[src/rtl/coherence_bus_arbiter_pkg.sv]
// Shared types and defaults for the coherence bus arbiter.
package coh_bus_pkg;

  localparam int unsigned DEFAULT_NUM_CORES      = 4;
  localparam int unsigned DEFAULT_TIMEOUT_CYCLES = 1024;

  typedef enum logic [1:0] {
    IDLE      = 2'd0,
    PROC_OWN  = 2'd1,
    SNOOP_OWN = 2'd2,
    INV_WAIT  = 2'd3
  } arb_state_e;

endpackage

[src/rtl/coherence_bus_arbiter_if.sv]
// Bus-side signal bundle between the arbiter (master) and the cache wrappers (slave).
interface coherence_bus_arbiter_if
  import coh_bus_pkg::*;
#(
  parameter int unsigned NUM_CORES = DEFAULT_NUM_CORES,
  parameter int unsigned CORE_ID_W = $clog2(NUM_CORES)
);

  logic [NUM_CORES-1:0] Com_Bus_Req_proc;
  logic [NUM_CORES-1:0] Com_Bus_Req_snoop;
  logic [NUM_CORES-1:0] Com_Bus_Gnt_proc;
  logic [NUM_CORES-1:0] Com_Bus_Gnt_snoop;
  logic                 Invalidate;
  logic [NUM_CORES-1:0] Invalidation_done;
  logic                 All_Invalidation_done;
  logic [NUM_CORES-1:0] Shared_local;
  logic                 Shared;
  logic [CORE_ID_W-1:0] Bus_owner;
  logic                 Bus_busy;
  logic                 Bus_timeout;

  modport master (
    input  Com_Bus_Req_proc, Com_Bus_Req_snoop, Invalidate, Invalidation_done, Shared_local,
    output Com_Bus_Gnt_proc, Com_Bus_Gnt_snoop, All_Invalidation_done, Shared,
           Bus_owner, Bus_busy, Bus_timeout
  );

  modport slave (
    output Com_Bus_Req_proc, Com_Bus_Req_snoop, Invalidate, Invalidation_done, Shared_local,
    input  Com_Bus_Gnt_proc, Com_Bus_Gnt_snoop, All_Invalidation_done, Shared,
           Bus_owner, Bus_busy, Bus_timeout
  );

endinterface

[src/rtl/coherence_bus_arbiter_rr_picker.sv]
// Combinational round-robin select: first set request at or after i_ptr, wrapping modulo N.
module rr_picker #(
  parameter int unsigned N     = 4,
  parameter int unsigned PTR_W = 2
) (
  input  logic [N-1:0]     i_req,
  input  logic [PTR_W-1:0] i_ptr,
  output logic [N-1:0]     o_gnt_c,
  output logic [PTR_W-1:0] o_idx_c,
  output logic             o_valid_c
);

  always_comb begin
    logic [PTR_W-1:0] w_idx;
    logic             w_found;
    o_gnt_c   = '0;
    o_idx_c   = '0;
    o_valid_c = 1'b0;
    w_found   = 1'b0;
    for (int unsigned k = 0; k < N; k++) begin
      w_idx = PTR_W'((32'(i_ptr) + k) % N);
      if (!w_found && i_req[w_idx]) begin
        w_found        = 1'b1;
        o_valid_c      = 1'b1;
        o_gnt_c[w_idx] = 1'b1;
        o_idx_c        = w_idx;
      end
    end
  end

endmodule

[src/rtl/coherence_bus_arbiter.sv]
// Coherence bus arbiter: round-robin proc ownership, nested snoop grants, invalidate/shared aggregation.
// Optional watchdog enabled by defining COHERENCE_BUS_TIMEOUT_EN.
module coherence_bus_arbiter
  import coh_bus_pkg::*;
#(
  parameter int unsigned NUM_CORES      = DEFAULT_NUM_CORES,
  parameter int unsigned CORE_ID_W      = $clog2(NUM_CORES),
  parameter int unsigned TIMEOUT_CYCLES = DEFAULT_TIMEOUT_CYCLES
) (
  input logic                     clk,
  input logic                     rst_n,
  coherence_bus_arbiter_if.master bus
);

  if (NUM_CORES < 2 || NUM_CORES > 16 || TIMEOUT_CYCLES < 2) begin : g_bad_cfg
    $error("coherence_bus_arbiter: NUM_CORES must be 2..16 and TIMEOUT_CYCLES >= 2");
  end

  arb_state_e           r_state, w_state_nx;
  logic [NUM_CORES-1:0] r_gnt_proc, w_gnt_proc_nx;
  logic [NUM_CORES-1:0] r_gnt_snoop, w_gnt_snoop_nx;
  logic [CORE_ID_W-1:0] r_owner, w_owner_nx;
  logic [CORE_ID_W-1:0] r_rr_ptr, w_rr_ptr_nx;
  logic                 r_busy, w_busy_nx;
  logic                 r_aid, w_aid_nx;

  logic [NUM_CORES-1:0] w_pick_gnt, w_snoop_req, w_snoop_pick;
  logic [CORE_ID_W-1:0] w_pick_idx, w_ptr_after_owner;
  logic                 w_pick_valid, w_owner_req, w_all_ack, w_timeout_hit;

  rr_picker #(.N(NUM_CORES), .PTR_W(CORE_ID_W)) u_proc_pick (
    .i_req     (bus.Com_Bus_Req_proc),
    .i_ptr     (r_rr_ptr),
    .o_gnt_c   (w_pick_gnt),
    .o_idx_c   (w_pick_idx),
    .o_valid_c (w_pick_valid)
  );

  // Owner identity is carried by the one-hot proc grant, so it doubles as the owner mask.
  assign w_owner_req       = |(bus.Com_Bus_Req_proc & r_gnt_proc);
  assign w_snoop_req       = bus.Com_Bus_Req_snoop & ~r_gnt_proc;
  assign w_snoop_pick      = w_snoop_req & (~w_snoop_req + NUM_CORES'(1));
  assign w_all_ack         = &(bus.Invalidation_done | r_gnt_proc);
  assign w_ptr_after_owner = (r_owner == CORE_ID_W'(NUM_CORES - 1)) ? '0 : r_owner + CORE_ID_W'(1);

  always_comb begin
    w_state_nx     = r_state;
    w_gnt_proc_nx  = r_gnt_proc;
    w_gnt_snoop_nx = r_gnt_snoop;
    w_owner_nx     = r_owner;
    w_rr_ptr_nx    = r_rr_ptr;
    w_busy_nx      = r_busy;
    w_aid_nx       = r_aid;
    if (w_timeout_hit) begin
      w_state_nx     = IDLE;
      w_gnt_proc_nx  = '0;
      w_gnt_snoop_nx = '0;
      w_busy_nx      = 1'b0;
      w_aid_nx       = 1'b0;
      w_rr_ptr_nx    = w_ptr_after_owner;
    end else begin
      case (r_state)
        IDLE: begin
          if (w_pick_valid) begin
            w_state_nx    = PROC_OWN;
            w_gnt_proc_nx = w_pick_gnt;
            w_owner_nx    = w_pick_idx;
            w_busy_nx     = 1'b1;
          end
        end
        PROC_OWN: begin
          if (!w_owner_req) begin
            w_state_nx    = IDLE;
            w_gnt_proc_nx = '0;
            w_busy_nx     = 1'b0;
            w_rr_ptr_nx   = w_ptr_after_owner;
          end else if (|w_snoop_req) begin
            w_state_nx     = SNOOP_OWN;
            w_gnt_snoop_nx = w_snoop_pick;
          end else if (bus.Invalidate) begin
            w_state_nx = INV_WAIT;
          end
        end
        SNOOP_OWN: begin
          if (!(|(bus.Com_Bus_Req_snoop & r_gnt_snoop))) begin
            w_state_nx     = PROC_OWN;
            w_gnt_snoop_nx = '0;
          end
        end
        INV_WAIT: begin
          if (!bus.Invalidate) begin
            w_state_nx = PROC_OWN;
            w_aid_nx   = 1'b0;
          end else if (w_all_ack) begin
            w_aid_nx = 1'b1;
          end
        end
        default: w_state_nx = IDLE;
      endcase
    end
  end

  always_ff @(posedge clk or negedge rst_n) begin
    if (!rst_n) begin
      r_state     <= IDLE;
      r_gnt_proc  <= '0;
      r_gnt_snoop <= '0;
      r_owner     <= '0;
      r_rr_ptr    <= '0;
      r_busy      <= 1'b0;
      r_aid       <= 1'b0;
    end else begin
      r_state     <= w_state_nx;
      r_gnt_proc  <= w_gnt_proc_nx;
      r_gnt_snoop <= w_gnt_snoop_nx;
      r_owner     <= w_owner_nx;
      r_rr_ptr    <= w_rr_ptr_nx;
      r_busy      <= w_busy_nx;
      r_aid       <= w_aid_nx;
    end
  end

`ifdef COHERENCE_BUS_TIMEOUT_EN
  localparam int unsigned CNT_W = $clog2(TIMEOUT_CYCLES);

  logic [CNT_W-1:0] r_wd_cnt;
  logic             r_timeout;

  assign w_timeout_hit = (r_state != IDLE) && (r_wd_cnt == CNT_W'(TIMEOUT_CYCLES - 1));

  // Watchdog counts busy cycles; cleared while idle and on the forced release.
  always_ff @(posedge clk or negedge rst_n) begin
    if (!rst_n) begin
      r_wd_cnt  <= '0;
      r_timeout <= 1'b0;
    end else begin
      r_wd_cnt  <= (r_state == IDLE || w_timeout_hit) ? '0 : r_wd_cnt + CNT_W'(1);
      r_timeout <= w_timeout_hit;
    end
  end

  assign bus.Bus_timeout = r_timeout;
`else
  assign w_timeout_hit   = 1'b0;
  assign bus.Bus_timeout = 1'b0;
`endif

  assign bus.Com_Bus_Gnt_proc      = r_gnt_proc;
  assign bus.Com_Bus_Gnt_snoop     = r_gnt_snoop;
  assign bus.Bus_owner             = r_owner;
  assign bus.Bus_busy              = r_busy;
  assign bus.All_Invalidation_done = r_aid;
  assign bus.Shared                = r_busy & (|(bus.Shared_local & ~r_gnt_proc));

endmodule

[src/flat_wrapper.sv]
// flat-port wrapper written by rule: the top's interface ports become plain ports
module coherence_bus_arbiter_flat import coh_bus_pkg::*;
#(
  parameter int unsigned NUM_CORES      = DEFAULT_NUM_CORES,
  parameter int unsigned CORE_ID_W      = $clog2(NUM_CORES),
  parameter int unsigned TIMEOUT_CYCLES = DEFAULT_TIMEOUT_CYCLES
)
  (clk, rst_n, bus_Com_Bus_Req_proc, bus_Com_Bus_Req_snoop, bus_Invalidate, bus_Invalidation_done, bus_Shared_local, bus_Com_Bus_Gnt_proc, bus_Com_Bus_Gnt_snoop, bus_All_Invalidation_done, bus_Shared, bus_Bus_owner, bus_Bus_busy, bus_Bus_timeout);
  coherence_bus_arbiter_if #(.NUM_CORES(NUM_CORES), .CORE_ID_W(CORE_ID_W)) bus_i ();
  input logic clk;
  input logic rst_n;
  input wire logic [$bits(bus_i.Com_Bus_Req_proc)-1:0] bus_Com_Bus_Req_proc;
  input wire logic [$bits(bus_i.Com_Bus_Req_snoop)-1:0] bus_Com_Bus_Req_snoop;
  input wire logic [$bits(bus_i.Invalidate)-1:0] bus_Invalidate;
  input wire logic [$bits(bus_i.Invalidation_done)-1:0] bus_Invalidation_done;
  input wire logic [$bits(bus_i.Shared_local)-1:0] bus_Shared_local;
  output wire logic [$bits(bus_i.Com_Bus_Gnt_proc)-1:0] bus_Com_Bus_Gnt_proc;
  output wire logic [$bits(bus_i.Com_Bus_Gnt_snoop)-1:0] bus_Com_Bus_Gnt_snoop;
  output wire logic [$bits(bus_i.All_Invalidation_done)-1:0] bus_All_Invalidation_done;
  output wire logic [$bits(bus_i.Shared)-1:0] bus_Shared;
  output wire logic [$bits(bus_i.Bus_owner)-1:0] bus_Bus_owner;
  output wire logic [$bits(bus_i.Bus_busy)-1:0] bus_Bus_busy;
  output wire logic [$bits(bus_i.Bus_timeout)-1:0] bus_Bus_timeout;
  assign bus_i.Com_Bus_Req_proc = bus_Com_Bus_Req_proc;
  assign bus_i.Com_Bus_Req_snoop = bus_Com_Bus_Req_snoop;
  assign bus_i.Invalidate = bus_Invalidate;
  assign bus_i.Invalidation_done = bus_Invalidation_done;
  assign bus_i.Shared_local = bus_Shared_local;
  assign bus_Com_Bus_Gnt_proc = bus_i.Com_Bus_Gnt_proc;
  assign bus_Com_Bus_Gnt_snoop = bus_i.Com_Bus_Gnt_snoop;
  assign bus_All_Invalidation_done = bus_i.All_Invalidation_done;
  assign bus_Shared = bus_i.Shared;
  assign bus_Bus_owner = bus_i.Bus_owner;
  assign bus_Bus_busy = bus_i.Bus_busy;
  assign bus_Bus_timeout = bus_i.Bus_timeout;
  coherence_bus_arbiter #(.NUM_CORES(NUM_CORES), .CORE_ID_W(CORE_ID_W), .TIMEOUT_CYCLES(TIMEOUT_CYCLES)) u_core (.clk(clk), .rst_n(rst_n), .bus(bus_i));
endmodule
[config.mk]
export PLATFORM = ihp-sg13g2
export DESIGN_NAME = coherence_bus_arbiter_flat
export DESIGN_NICKNAME = d
export VERILOG_FILES = /design/src/rtl/coherence_bus_arbiter_pkg.sv /design/src/rtl/coherence_bus_arbiter_if.sv /design/src/rtl/coherence_bus_arbiter_rr_picker.sv /design/src/rtl/coherence_bus_arbiter.sv /design/src/flat_wrapper.sv
export SDC_FILE = /design/constraint.sdc
export NUM_CORES = 1
export LEC_CHECK = 0
export ABC_AREA = 1
export BUFFER_PORTS_ARGS = -buffer_cell sg13g2_buf_4
export CAP_MARGIN = 10
export CORE_MARGIN = 24
export CORE_UTILIZATION = 35
export DETAILED_ROUTE_END_ITERATION = 16
export GPL_TIMING_DRIVEN = 0
export HOLD_SLACK_MARGIN = 0.03
export PLACE_DENSITY = 0.57
export RECOVER_POWER = 25
export SYNTH_ARGS = -nofsm -noshare
export SYNTH_HDL_FRONTEND = slang
export SYNTH_SLANG_ARGS = --single-unit
[constraint.sdc]
create_clock -name clk -period 1.36 [get_ports clk]
set_input_delay 0.068 -clock clk [delete_from_list [all_inputs] [get_ports clk]]
set_output_delay 0.068 -clock clk [all_outputs]
set_load 0.05 [all_outputs]
==> impl_metrics.tcl, run 1 <==
set metrics [dict create \
    p_total_w 0.00301 \
    yosysSeqAreaShare_pct 34.5 \
    hold_buffers 0 \
    max_freq_mhz 829 \
    post-route-util_pct 46.5 \
    start_kind "flip-flop" \
    drv_fanout 0 \
    layout_setup_ws_ns 0.154 \
    track_usage_pct 4.45 \
    via_count 1241 \
    crit_path_top_delay_cell "dfrbpq_2" \
    status "finished, final reports clean" \
    critPathBufInv 3 \
    syn_area_mm2 0.00228 \
    cts_tree "done" \
    gp_congestion 0.464 \
    synth-seq-cells 16 \
    switchingPower_w 0.00127 \
    slew_headroom_pct 88.6 \
    critPathCaptureType "flip-flop" \
    fin_crit_ns 1.21 \
    p_per_area_mw_per_mm2 1070 \
    most-common-layout-cells "nand2_1 (49), buf_4 (32), nor2_1 (21)" \
    rsz0062_at_grt "false" \
    criticalPathCategory "reg -> reg" \
    routed_wl_um 5130 \
    dp_hpwl_um 4360 \
    nNetsFinal 245 \
    grt_pass1_wl_um 8020 \
    critPathLaunch "u_core.r_rr_ptr[0]" \
    maxCapViolations 0 \
    netlist-cell-type-count 28 \
    seq_area_um2 786 \
    rows 20 \
    tap_cells 0 \
    clkTransAtPathRegs_ns 0.04 \
    overflow 0 \
    irDropWorstVdd_mv 8.77 \
    power_frac_seq_pct 36.0 \
    multi_input_comb_area_mm2 0.00122 \
    fillCellCount 393 \
    diodes 0 \
    max_stage_delay_ns 0.20 \
    area_delta_synth_final_pct 23.9 \
    required_ns 1.43 \
    die_h_um 129 \
    finalMaxSlewViolations 0 \
    viasPerCell 5.54 \
    route.detailed.drc 0 \
    clock_sinks 16 \
    p_clk_share_pct 8.2 \
    cts_buffers 5 \
    cp.arrival_ns 1.28 \
    power.static_leakage_nw 217 \
    final_common_cell "nand2_1" \
    antenna_left 0 \
    critical-path-top-delay-family "simple AND/OR/NAND/NOR gates" \
    firstDrtPassIters 4 \
    grt_max_degree 9 \
    drive_above_1_share_pct 28.6 \
    syn_inst 184 \
    clkLatencyLatePin_ns 0.19 \
    cts_buffer_depth 2 \
    hold_viol 0 \
    p_int_w 0.00174 \
    start_util_pct 37.5 \
    port-buffer-count 31 \
    pin_count 33 \
    skew_ns 0.00604 \
    htree_levels 2 \
    setup_tns_ns 0 \
    antenna_found_initial 0 \
    post-place-ws_ns -0.00849 \
    drtIter0Drc 83 \
    hp-class "in -> async" \
    fp.dieW_um 129 \
    pwr-share-comb_pct 55.8 \
    rr_startpoint "u_core.r_rr_ptr[0]" \
    finalSetupViolCount 0 \
    post_synth.cell_area_avg_um2 12.4 \
    syn-num-nets 203 \
    die-area_mm2 0.0165 \
    routedWlPerCell_um 22.9 \
    finalCritPeriodShare_pct 88.7 \
    grt_pass1_vias 1234 \
    core_mm2 0.00606 \
    cp_max_fo 8 \
    worst_pin_slew_ns 0.286 \
    root_buffer "buf_4" \
    swShare_pct 42.1 \
    yosys_warnings 1 \
    cp_common_cell "nand2_1" \
    crit_path_cell_trace "buf_16 -> buf_16 -> buf_8 -> xor2_1 -> nor2_2 -> nor2_2 -> nand3_1 -> nand2_1 -> nand2_1 -> nand2_1 -> nand2_1 -> nand2_1" \
]
## what timing repair did
action                                  CTS  global route
pin swaps                                 1             4
setup buffers                             0             1
endpoints found under the setup margin    2             6
resized for setup                         1             4
## worst paths after layout
check	to	slack (ns)	cells after the start
max	u_core.bus.Com_Bus_Gnt_proc[2]	0.15	12
min in group clk	u_core.bus.All_Invalidation_done	0.12	3
min reg2reg	u_core.bus.All_Invalidation_done	0.30	2
min	u_core.r_state[1]	0.10	1
max in group asynchronous	u_core.bus.Com_Bus_Gnt_proc[1]	0.69	3
max reg2reg	u_core.bus.Com_Bus_Gnt_proc[2]	0.15	12
## worst register-to-register path: cells and delay by family, from the launching register on
| family | cells | stage delay [ns] |
|---|---|---|
| xor gates and xnor gates | 1 | 0.13 |
| DFF | 1 | 0.20 |
| and+or+nand+nor | 8 | 0.55 |
| buffers and inverters | 3 | 0.22 |
## cells by family after synthesis
group | share of synthesized area (%)
flops | 34.5
xor+xnor | 1.28
other cells | 0.319
compound gates | 8.77
buf+inv | 11.7
simple gates | 43.5
## final cells by class
| class | instances | share of cell area [%] |
|---|---|---|
| multi-input combinational | 138 | 43.3 |
| tie | 1 | 0.257 |
| buffer | 3 | 3.47 |
| timing repair buffer | 35 | 16.5 |
| sequential | 16 | 27.9 |
| clock buffer | 5 | 2.57 |
| inverter | 26 | 5.98 |
## synth_stat cells
cell      instances  area [µm²]
nor2b_1           6        54.4
nor2_1           22         160
nand4_1           4        43.5
nand2_1          49         356
nor2b_2           2        25.4
a221oi_1          2        29.0
nand3_1           7        63.5
buf_16            2        90.7
nor3_2            1        16.3
xor2_1            1        14.5
or4_1             1        14.5
nor4_1            2        21.8
nand2_2          11         120
and3_1            1        12.7
nor2_2            6        65.3
buf_1             1        7.26
a22oi_1           4        43.4
o21ai_1          11        99.8
inv_2             5        36.3
nand2b_1          1        9.07
dfrbpq_1         16         784
inv_4             1        10.9
xnor2_1           1        14.5
tielo             1        7.26
inv_8             1        18.1
inv_1            19         103
nor3_1            3        27.2
a21oi_1           3        27.2
## per-layer routing
metal   wire length (µm)  share of wire [%]  vias up  GRT usage, %
Metal1                 -                  -      677             -
Metal2              3070                 60      537          11.9
Metal3              1960                 38       27          6.56
Metal4                94                1.8        0             0
Metal5                 0                  0        -             0
## state kept, by name (all words and copies together), names as in the netlist
name / cells
u_core.bus.All_Invalidation_done: 1
u_core.bus.Bus_busy: 1
u_core.r_rr_ptr: 2
u_core.r_state: 2
u_core.bus.Bus_owner: 2
u_core.bus.Com_Bus_Gnt_snoop: 4
u_core.bus.Com_Bus_Gnt_proc: 4
## power by group through the flow
| stage | Combinational [W] | Clock (W) | Sequential, W |
|---|---|---|---|
| detailed placement | 0.00167 | 0 | 0.00110 |
| finish | 0.00168 | 0.000246 | 0.00108 |
| global placement | 0.00164 | 0 | 0.00109 |
| CTS | 0.00168 | 0.000255 | 0.00109 |
| global route | 0.00183 | 0.000275 | 0.00111 |
| floorplan | 0.000987 | 0 | 0.00129 |
## per-stage QoR
step	hold slack [ns]	cells	cell area [µm²]
2_1_floorplan	0.165	184	2280
3_3_place_gp	0.285	215	2730
3_5_place_dp	0.257	218	2750
4_1_cts	0.0667	223	2820
5_1_grt	0.103	224	2820
6_report	0.105	224	2820
Note: power is estimated with default switching activity, not from simulation.
==> inputs of run 2 (changes only) <==
--- a/config.mk
+++ b/config.mk
@@ -5,7 +5,6 @@
 export SDC_FILE = /design/constraint.sdc
 export NUM_CORES = 1
 export LEC_CHECK = 0
-export ABC_AREA = 1
 export BUFFER_PORTS_ARGS = -buffer_cell sg13g2_buf_4
 export CAP_MARGIN = 10
 export CORE_MARGIN = 24
@@ -13,7 +12,7 @@
 export DETAILED_ROUTE_END_ITERATION = 16
 export GPL_TIMING_DRIVEN = 0
 export HOLD_SLACK_MARGIN = 0.03
-export PLACE_DENSITY = 0.57
+export PLACE_DENSITY = 0.59
 export RECOVER_POWER = 25
 export SYNTH_ARGS = -nofsm -noshare
 export SYNTH_HDL_FRONTEND = slang
==> run 2 against run 1 <==
  * First-iteration DRC count is 29% higher
  * Register-to-register slack better by 0.03 ns
  * Critical path depth is 5 lower
  * Worst setup slack better by 0.030 ns
  * Final cell count is 17% lower
  * Synthesized area is 15% lower
  * Total power is 22% lower
  * Highest routed layer unchanged
  * Routed wire length is 11% lower
  * Clock skew is 0.0024 ns lower
  * Worst hold slack worse by 0.038 ns
  * Largest cell class unchanged
  * Non-clock buffer count is 12 higher
  * Sequential power is 8% lower
==> impl_metrics.tcl, run 2 <==
set metrics [dict create \
    syn_area_mm2 0.00194 \
    hold_buffers 0 \
    syn-num-nets 159 \
    critPathCaptureType "flip-flop" \
    tap_cells 0 \
    rsz0062_at_grt "false" \
    synth-seq-cells 16 \
    netlist-cell-type-count 25 \
    drv_fanout 0 \
    start_util_pct 36.5 \
    synthFlopType "dfrbpq_1" \
    routedWlPerCell_um 24.6 \
    skew_ns 0.00368 \
    cts_tree "done" \
    finalCritPeriodShare_pct 86.5 \
    grt_max_degree 9 \
    route.detailed.drc 0 \
    die_h_um 122 \
    diodes 0 \
    pin_count 33 \
    drtIter0Drc 107 \
    synth_top_area_share_pct 40.5 \
    viasPerCell 5.79 \
    criticalPathCategory "reg -> reg" \
    clkTransAtPathRegs_ns 0.04 \
    finalSetupViolCount 0 \
    route.metal3.wl_um 1690 \
    drive_above_1_share_pct 20.5 \
    worst_pin_slew_ns 0.343 \
    status "finished, final reports clean" \
    track_usage_pct 4.49 \
    fp.dieW_um 122 \
    p_total_w 0.00235 \
    cts_buffer_depth 2 \
    finalMaxSlewViolations 0 \
    rows 19 \
    grt_pass1_vias 1122 \
    clock_sinks 16 \
    maxCapViolations 0 \
    start_kind "flip-flop" \
    yosysMostFrequentCell "o21ai_1" \
    grt_pass1_wl_um 7190 \
    max_freq_mhz 850 \
    overflow 0 \
    core_mm2 0.00531 \
    power.static_leakage_nw 189 \
    wl_metal4_um 92 \
    required_ns 1.41 \
    via_count 1072 \
    cp.arrival_ns 1.23 \
    max_stage_delay_ns 0.17 \
    dp_hpwl_um 3850 \
    syn_inst 140 \
    area_delta_synth_final_pct 28.5 \
    most-common-layout-cells "buf_4 (30), buf_1 (20), o21ai_1 (19)" \
    firstDrtPassIters 4 \
    cp_max_fo 8 \
    yosysSeqAreaShare_pct 40.5 \
    fin_crit_ns 1.18 \
    top_layer_used "Metal4" \
    port-buffer-count 29 \
    gp_congestion 0.460 \
    root_buffer "buf_4" \
    metal2Wirelength_um 2760 \
    slew_headroom_pct 86.3 \
    hold_viol 0 \
    crit_path_top_delay_cell "dfrbpq_1" \
    antenna_left 0 \
    crit_path_cell_trace "buf_2 -> buf_1 -> nor3_2 -> buf_2 -> buf_1 -> nand3_1 -> o21ai_1" \
    post_synth.cell_area_avg_um2 13.8 \
    hp-class "in -> reg" \
    yosys-top-cells-count "o21ai_1 (19), nand2_1 (18), dfrbpq_1 (16)" \
    cts_buffers 5 \
    ys_top_cells_by_area "dfrbpq_1 (40%), o21ai_1 (8.9%), nand2_1 (6.7%)" \
    final_common_cell "buf_4" \
    yosys_warnings 1 \
    htree_levels 2 \
    antenna_found_initial 0 \
    nNetsFinal 206 \
    die-area_mm2 0.0150 \
    clkLatencyLatePin_ns 0.18 \
    setup_tns_ns 0 \
    routed_wl_um 4540 \
    irDropWorstVdd_mv 10.6 \
    yosysTopAreaCell "dfrbpq_1" \
    p_per_area_mw_per_mm2 947 \
]
==> run 2: cell count changes after synthesis, sizes merged, moves of 7 or more <==
cell   before  now
o21ai      11   19
nor2       28   11
buf         3   10
a21oi       3   11
inv        26    6
nand2      60   18
==> run 2: final timing paths <==
check                                                 start                          endpoint  slack, ns  cells after the start
setup / recovery                          u_core.r_state[1]    u_core.bus.Com_Bus_Gnt_proc[3]       0.18                      7
hold / removal                               bus_Invalidate  u_core.bus.All_Invalidation_done       0.07                      3
setup reg to reg                          u_core.r_state[1]    u_core.bus.Com_Bus_Gnt_proc[3]       0.18                      7
hold reg to reg            u_core.bus.All_Invalidation_done  u_core.bus.All_Invalidation_done       0.29                      2
max in group asynchronous                             rst_n                u_core.r_rr_ptr[0]       0.68                      3
min in group asynchronous                             rst_n                 u_core.r_state[1]       0.12                      1
==> run 2: metal layers <==
layer	vias to the layer above	GRT usage, %
Metal1	586	-
Metal2	467	12.3
Metal3	19	6.38
Metal4	0	0
Metal5	-	0
==> run 2: what timing repair did <==
item                       CTS  global route
setup buffers                0             0
resized for setup            0             1
setup endpoints to repair    0             2
==> run 2: kinds of logic after synthesis <==
family,count (synthesis),share of synthesized area [%]
AND/OR/NAND/NOR,67,30.8
multiplexers,1,0.937
AO/OA/AOI/OAI,38,19.2
other,1,0.375
buffers and inverters,16,7.40
XOR/XNOR,1,0.750
flip-flops,16,40.5
==> run 2: final cells by class <==
| cell class | instances | area (µm²) |
|---|---|---|
| fillers | 339 | 2820 |
| inverters | 6 | 32.7 |
| plain buffers | 10 | 111 |
| tie cells | 1 | 7.26 |
| clock buffers | 5 | 72.6 |
| repair buffers | 40 | 472 |
| flip-flops and latches | 16 | 784 |
| multi-input cells | 107 | 1010 |
==> run 2: report_power, final <==
part,switching (W),internal [W]
Sequential,0.0000974,0.000899
Combinational,0.000690,0.000430
Clock,0.000104,0.000134
==> run 2: worst max-delay path: cells and delay by family (launching register included) <==
kind / cells / cell delay, ns
buffers and inverters: 4 / 0.52
and+or+nand+nor: 2 / 0.30
DFF: 1 / 0.17
AOI/OAI and AO/OA: 1 / 0.05
==> run 2: through the flow <==
stage | utilization [%] | cells | hold slack [ns] | setup WS (ns) | instance area (µm²)
final | 46.9 | 185 | 0.0668 | 0.184 | 2490
after CTS | 47.3 | 185 | 0.0627 | 0.0585 | 2510
after global placement | 44.4 | 169 | 0.257 | 0.220 | 2360
after detailed placement | 45.9 | 180 | 0.256 | -0.00238 | 2440
after global routing | 46.9 | 185 | 0.0838 | 0.0673 | 2490
after floorplan | - | 140 | 0.165 | 0.216 | 1940
==> inputs of run 3 (changes only) <==
--- a/config.mk
+++ b/config.mk
@@ -5,14 +5,14 @@
 export SDC_FILE = /design/constraint.sdc
 export NUM_CORES = 1
 export LEC_CHECK = 0
-export BUFFER_PORTS_ARGS = -buffer_cell sg13g2_buf_4
 export CAP_MARGIN = 10
 export CORE_MARGIN = 24
 export CORE_UTILIZATION = 35
 export DETAILED_ROUTE_END_ITERATION = 16
+export DONT_BUFFER_PORTS = 1
 export GPL_TIMING_DRIVEN = 0
 export HOLD_SLACK_MARGIN = 0.03
-export PLACE_DENSITY = 0.59
+export PLACE_DENSITY = 0.54
 export RECOVER_POWER = 25
 export SYNTH_ARGS = -nofsm -noshare
 export SYNTH_HDL_FRONTEND = slang
==> constraint.sdc (replaced) <==
create_clock -name clk -period 1 [get_ports clk]
set_input_delay 0.05 -clock clk [delete_from_list [all_inputs] [get_ports clk]]
set_output_delay 0.05 -clock clk [all_outputs]
set_load 0.05 [all_outputs]
==> run 3 against run 2 <==
  * The flow now finishes with violations (negative setup slack)
  * Non-clock buffer count down 11
  * Worst setup slack got worse by 0.30 ns
  * Final area decreased by 2.6%
  * Die area unchanged
  * Worst hold slack worse by 0.029 ns
  * Total power rose by 46%
  * Global-route usage decreased by 0.070 points
  * Critical path type unchanged
  * Largest power group is now sequential cells
==> impl_metrics.tcl, run 3 (synthesized netlist as in run 2, its figures left out) <==
set metrics [dict create \
    status "finished with violations" \
    failed_checks "negative setup slack" \
    antenna_left 0 \
    area_delta_synth_final_pct 25.2 \
    start_kind "flip-flop" \
    worstSetupEndpoint "u_core.bus.Com_Bus_Gnt_snoop[1]" \
    finalSetupViolCount 11 \
    drtIter0Drc 68 \
    tap_cells 0 \
    irDropWorstVdd_mv 14.7 \
    cp.arrival_ns 1.16 \
    fp.dieW_um 122 \
    viasPerCell 6.16 \
    htree_levels 2 \
    die_h_um 122 \
    swShare_pct 38.0 \
    clock_sinks 16 \
    final_common_cell "buf_1" \
    via_count 1090 \
    criticalPathCategory "reg -> reg" \
    die-area_mm2 0.0150 \
    clkLatencyLatePin_ns 0.18 \
    gp_congestion 0.520 \
    nNetsFinal 195 \
    rows 19 \
    required_ns 1.05 \
    routed_wl_um 4750 \
    skew_ns 0.00433 \
    p_per_area_mw_per_mm2 1420 \
    power.static_leakage_nw 194 \
    drive_above_1_share_pct 20.9 \
    diodes 0 \
    clkTransAtPathRegs_ns 0.04 \
    cp_max_fo 7 \
    layout_setup_ws_ns -0.113 \
    start_util_pct 36.5 \
    r2r_end "u_core.bus.Com_Bus_Gnt_snoop[1]" \
    grt_pass1_wl_um 7080 \
    dp_hpwl_um 3380 \
    cts_buffers 5 \
    route.detailed.drc 0 \
    seq_area_um2 793 \
    rsz0062_at_grt "true" \
    multi_input_comb_area_mm2 0.00104 \
    grt_max_degree 17 \
    track_usage_pct 4.42 \
    p_int_w 0.00213 \
    drv_fanout 0 \
    hold_viol 0 \
    overflow 0 \
    grt_pass1_vias 1069 \
    root_buffer "buf_4" \
    antenna_found_initial 0 \
    pwr-share-comb_pct 39.6 \
    slew_headroom_pct 88.3 \
    hp-class "in -> reg" \
    dpl_cell_area_mm2 0.00201 \
    core_mm2 0.00531 \
    cts_buffer_depth 2 \
    maxCapViolations 0 \
    final_area_mm2 0.00242 \
    port-buffer-count 0 \
    finalMaxSlewViolations 0 \
    fin_crit_ns 1.11 \
    cts_tree "done" \
    r2r_cells 6 \
    reg2reg_slack_ns -0.11 \
    p_clk_share_pct 11.0 \
    setup_tns_ns -0.923 \
    worst_pin_slew_ns 0.293 \
    max_freq_mhz 899 \
    critPathLaunch "u_core.bus.Com_Bus_Gnt_proc[3]" \
    fillCellCount 331 \
    switchingPower_w 0.00131 \
    critPathCaptureType "flip-flop" \
    firstDrtPassIters 4 \
    most-common-layout-cells "buf_1 (23), o21ai_1 (19), nand2_1 (16)" \
    finalCritPeriodShare_pct 111 \
    rr_startpoint "u_core.bus.Com_Bus_Gnt_proc[3]" \
    power_frac_seq_pct 49.4 \
    pin_count 33 \
    routedWlPerCell_um 26.8 \
]
[run 3: critical path: stages (launching register included)]
cell and delay, ns:
dfrbpq_2 0.30, a22oi_1 0.13, and2_1 0.12, nor4_2 0.11, buf_2 0.13, nand3_1 0.11, o21ai_1 0.07
[run 3: worst min-delay path by stage]
| stage | from | endpoint | slack [ns] | depth (start not counted) |
|---|---|---|---|---|
| floorplan | rst_n | u_core.bus.All_Invalidation_done | 0.15 | 0 |
| global placement | rst_n | u_core.bus.Com_Bus_Gnt_snoop[3] | 0.16 | 0 |
| detailed placement | rst_n | u_core.bus.Com_Bus_Gnt_snoop[3] | 0.16 | 0 |
| CTS | bus_Com_Bus_Req_proc[0] | u_core.bus.Com_Bus_Gnt_proc[1] | 0.03 | 3 |
| global route | bus_Invalidate | u_core.r_state[1] | 0.06 | 4 |
| finish | bus_Com_Bus_Req_proc[0] | u_core.bus.Com_Bus_Gnt_proc[1] | 0.04 | 3 |
[run 3: through the flow]
| stage | worst slack, ns | instances | hold slack [ns] | power [W] | util, % |
|---|---|---|---|---|---|
| after floorplan | -0.0289 | 140 | 0.147 | 0.00237 | - |
| after global placement | -0.170 | 140 | 0.159 | 0.00258 | 36.6 |
| after detailed placement | -0.225 | 149 | 0.161 | 0.00266 | 37.8 |
| after CTS | -0.0839 | 174 | 0.0303 | 0.00331 | 44.1 |
| after global routing | -0.186 | 177 | 0.0600 | 0.00365 | 45.7 |
| final | -0.113 | 177 | 0.0377 | 0.00344 | 45.7 |
[run 3: area by class of cell]
| class | count | area share (%) |
|---|---|---|
| plain buffers | 8 | 4.64 |
| clock buffers | 8 | 3.89 |
| inverters | 6 | 1.42 |
| multi-input cells | 107 | 42.9 |
| flip-flops and latches | 16 | 32.7 |
| tie cells | 1 | 0.299 |
| repair buffers | 31 | 14.1 |
[run 3: layer usage]
metal,track usage [%],vias to the layer above,routed length [µm]
Metal5,0,-,0
Metal1,-,569,-
Metal4,0,0,67
Metal3,6.87,14,2090
Metal2,11.3,507,2600
[run 3: repair_timing]
action	CTS	global route
pin swaps	12	10
hold buffers	4	0
gates resized for setup	17	10
hold endpoints to repair	18	0
setup buffers	14	4
endpoints found under the setup margin	13	20
[run 3: power groups by stage]
stage,clock [W],sequential [W],combinational (W)
floorplan,0,0.00162,0.000751
global placement,0,0.00170,0.000879
detailed placement,0,0.00170,0.000953
CTS,0.000385,0.00169,0.00123
global route,0.000409,0.00173,0.00151
finish,0.000378,0.00170,0.00136
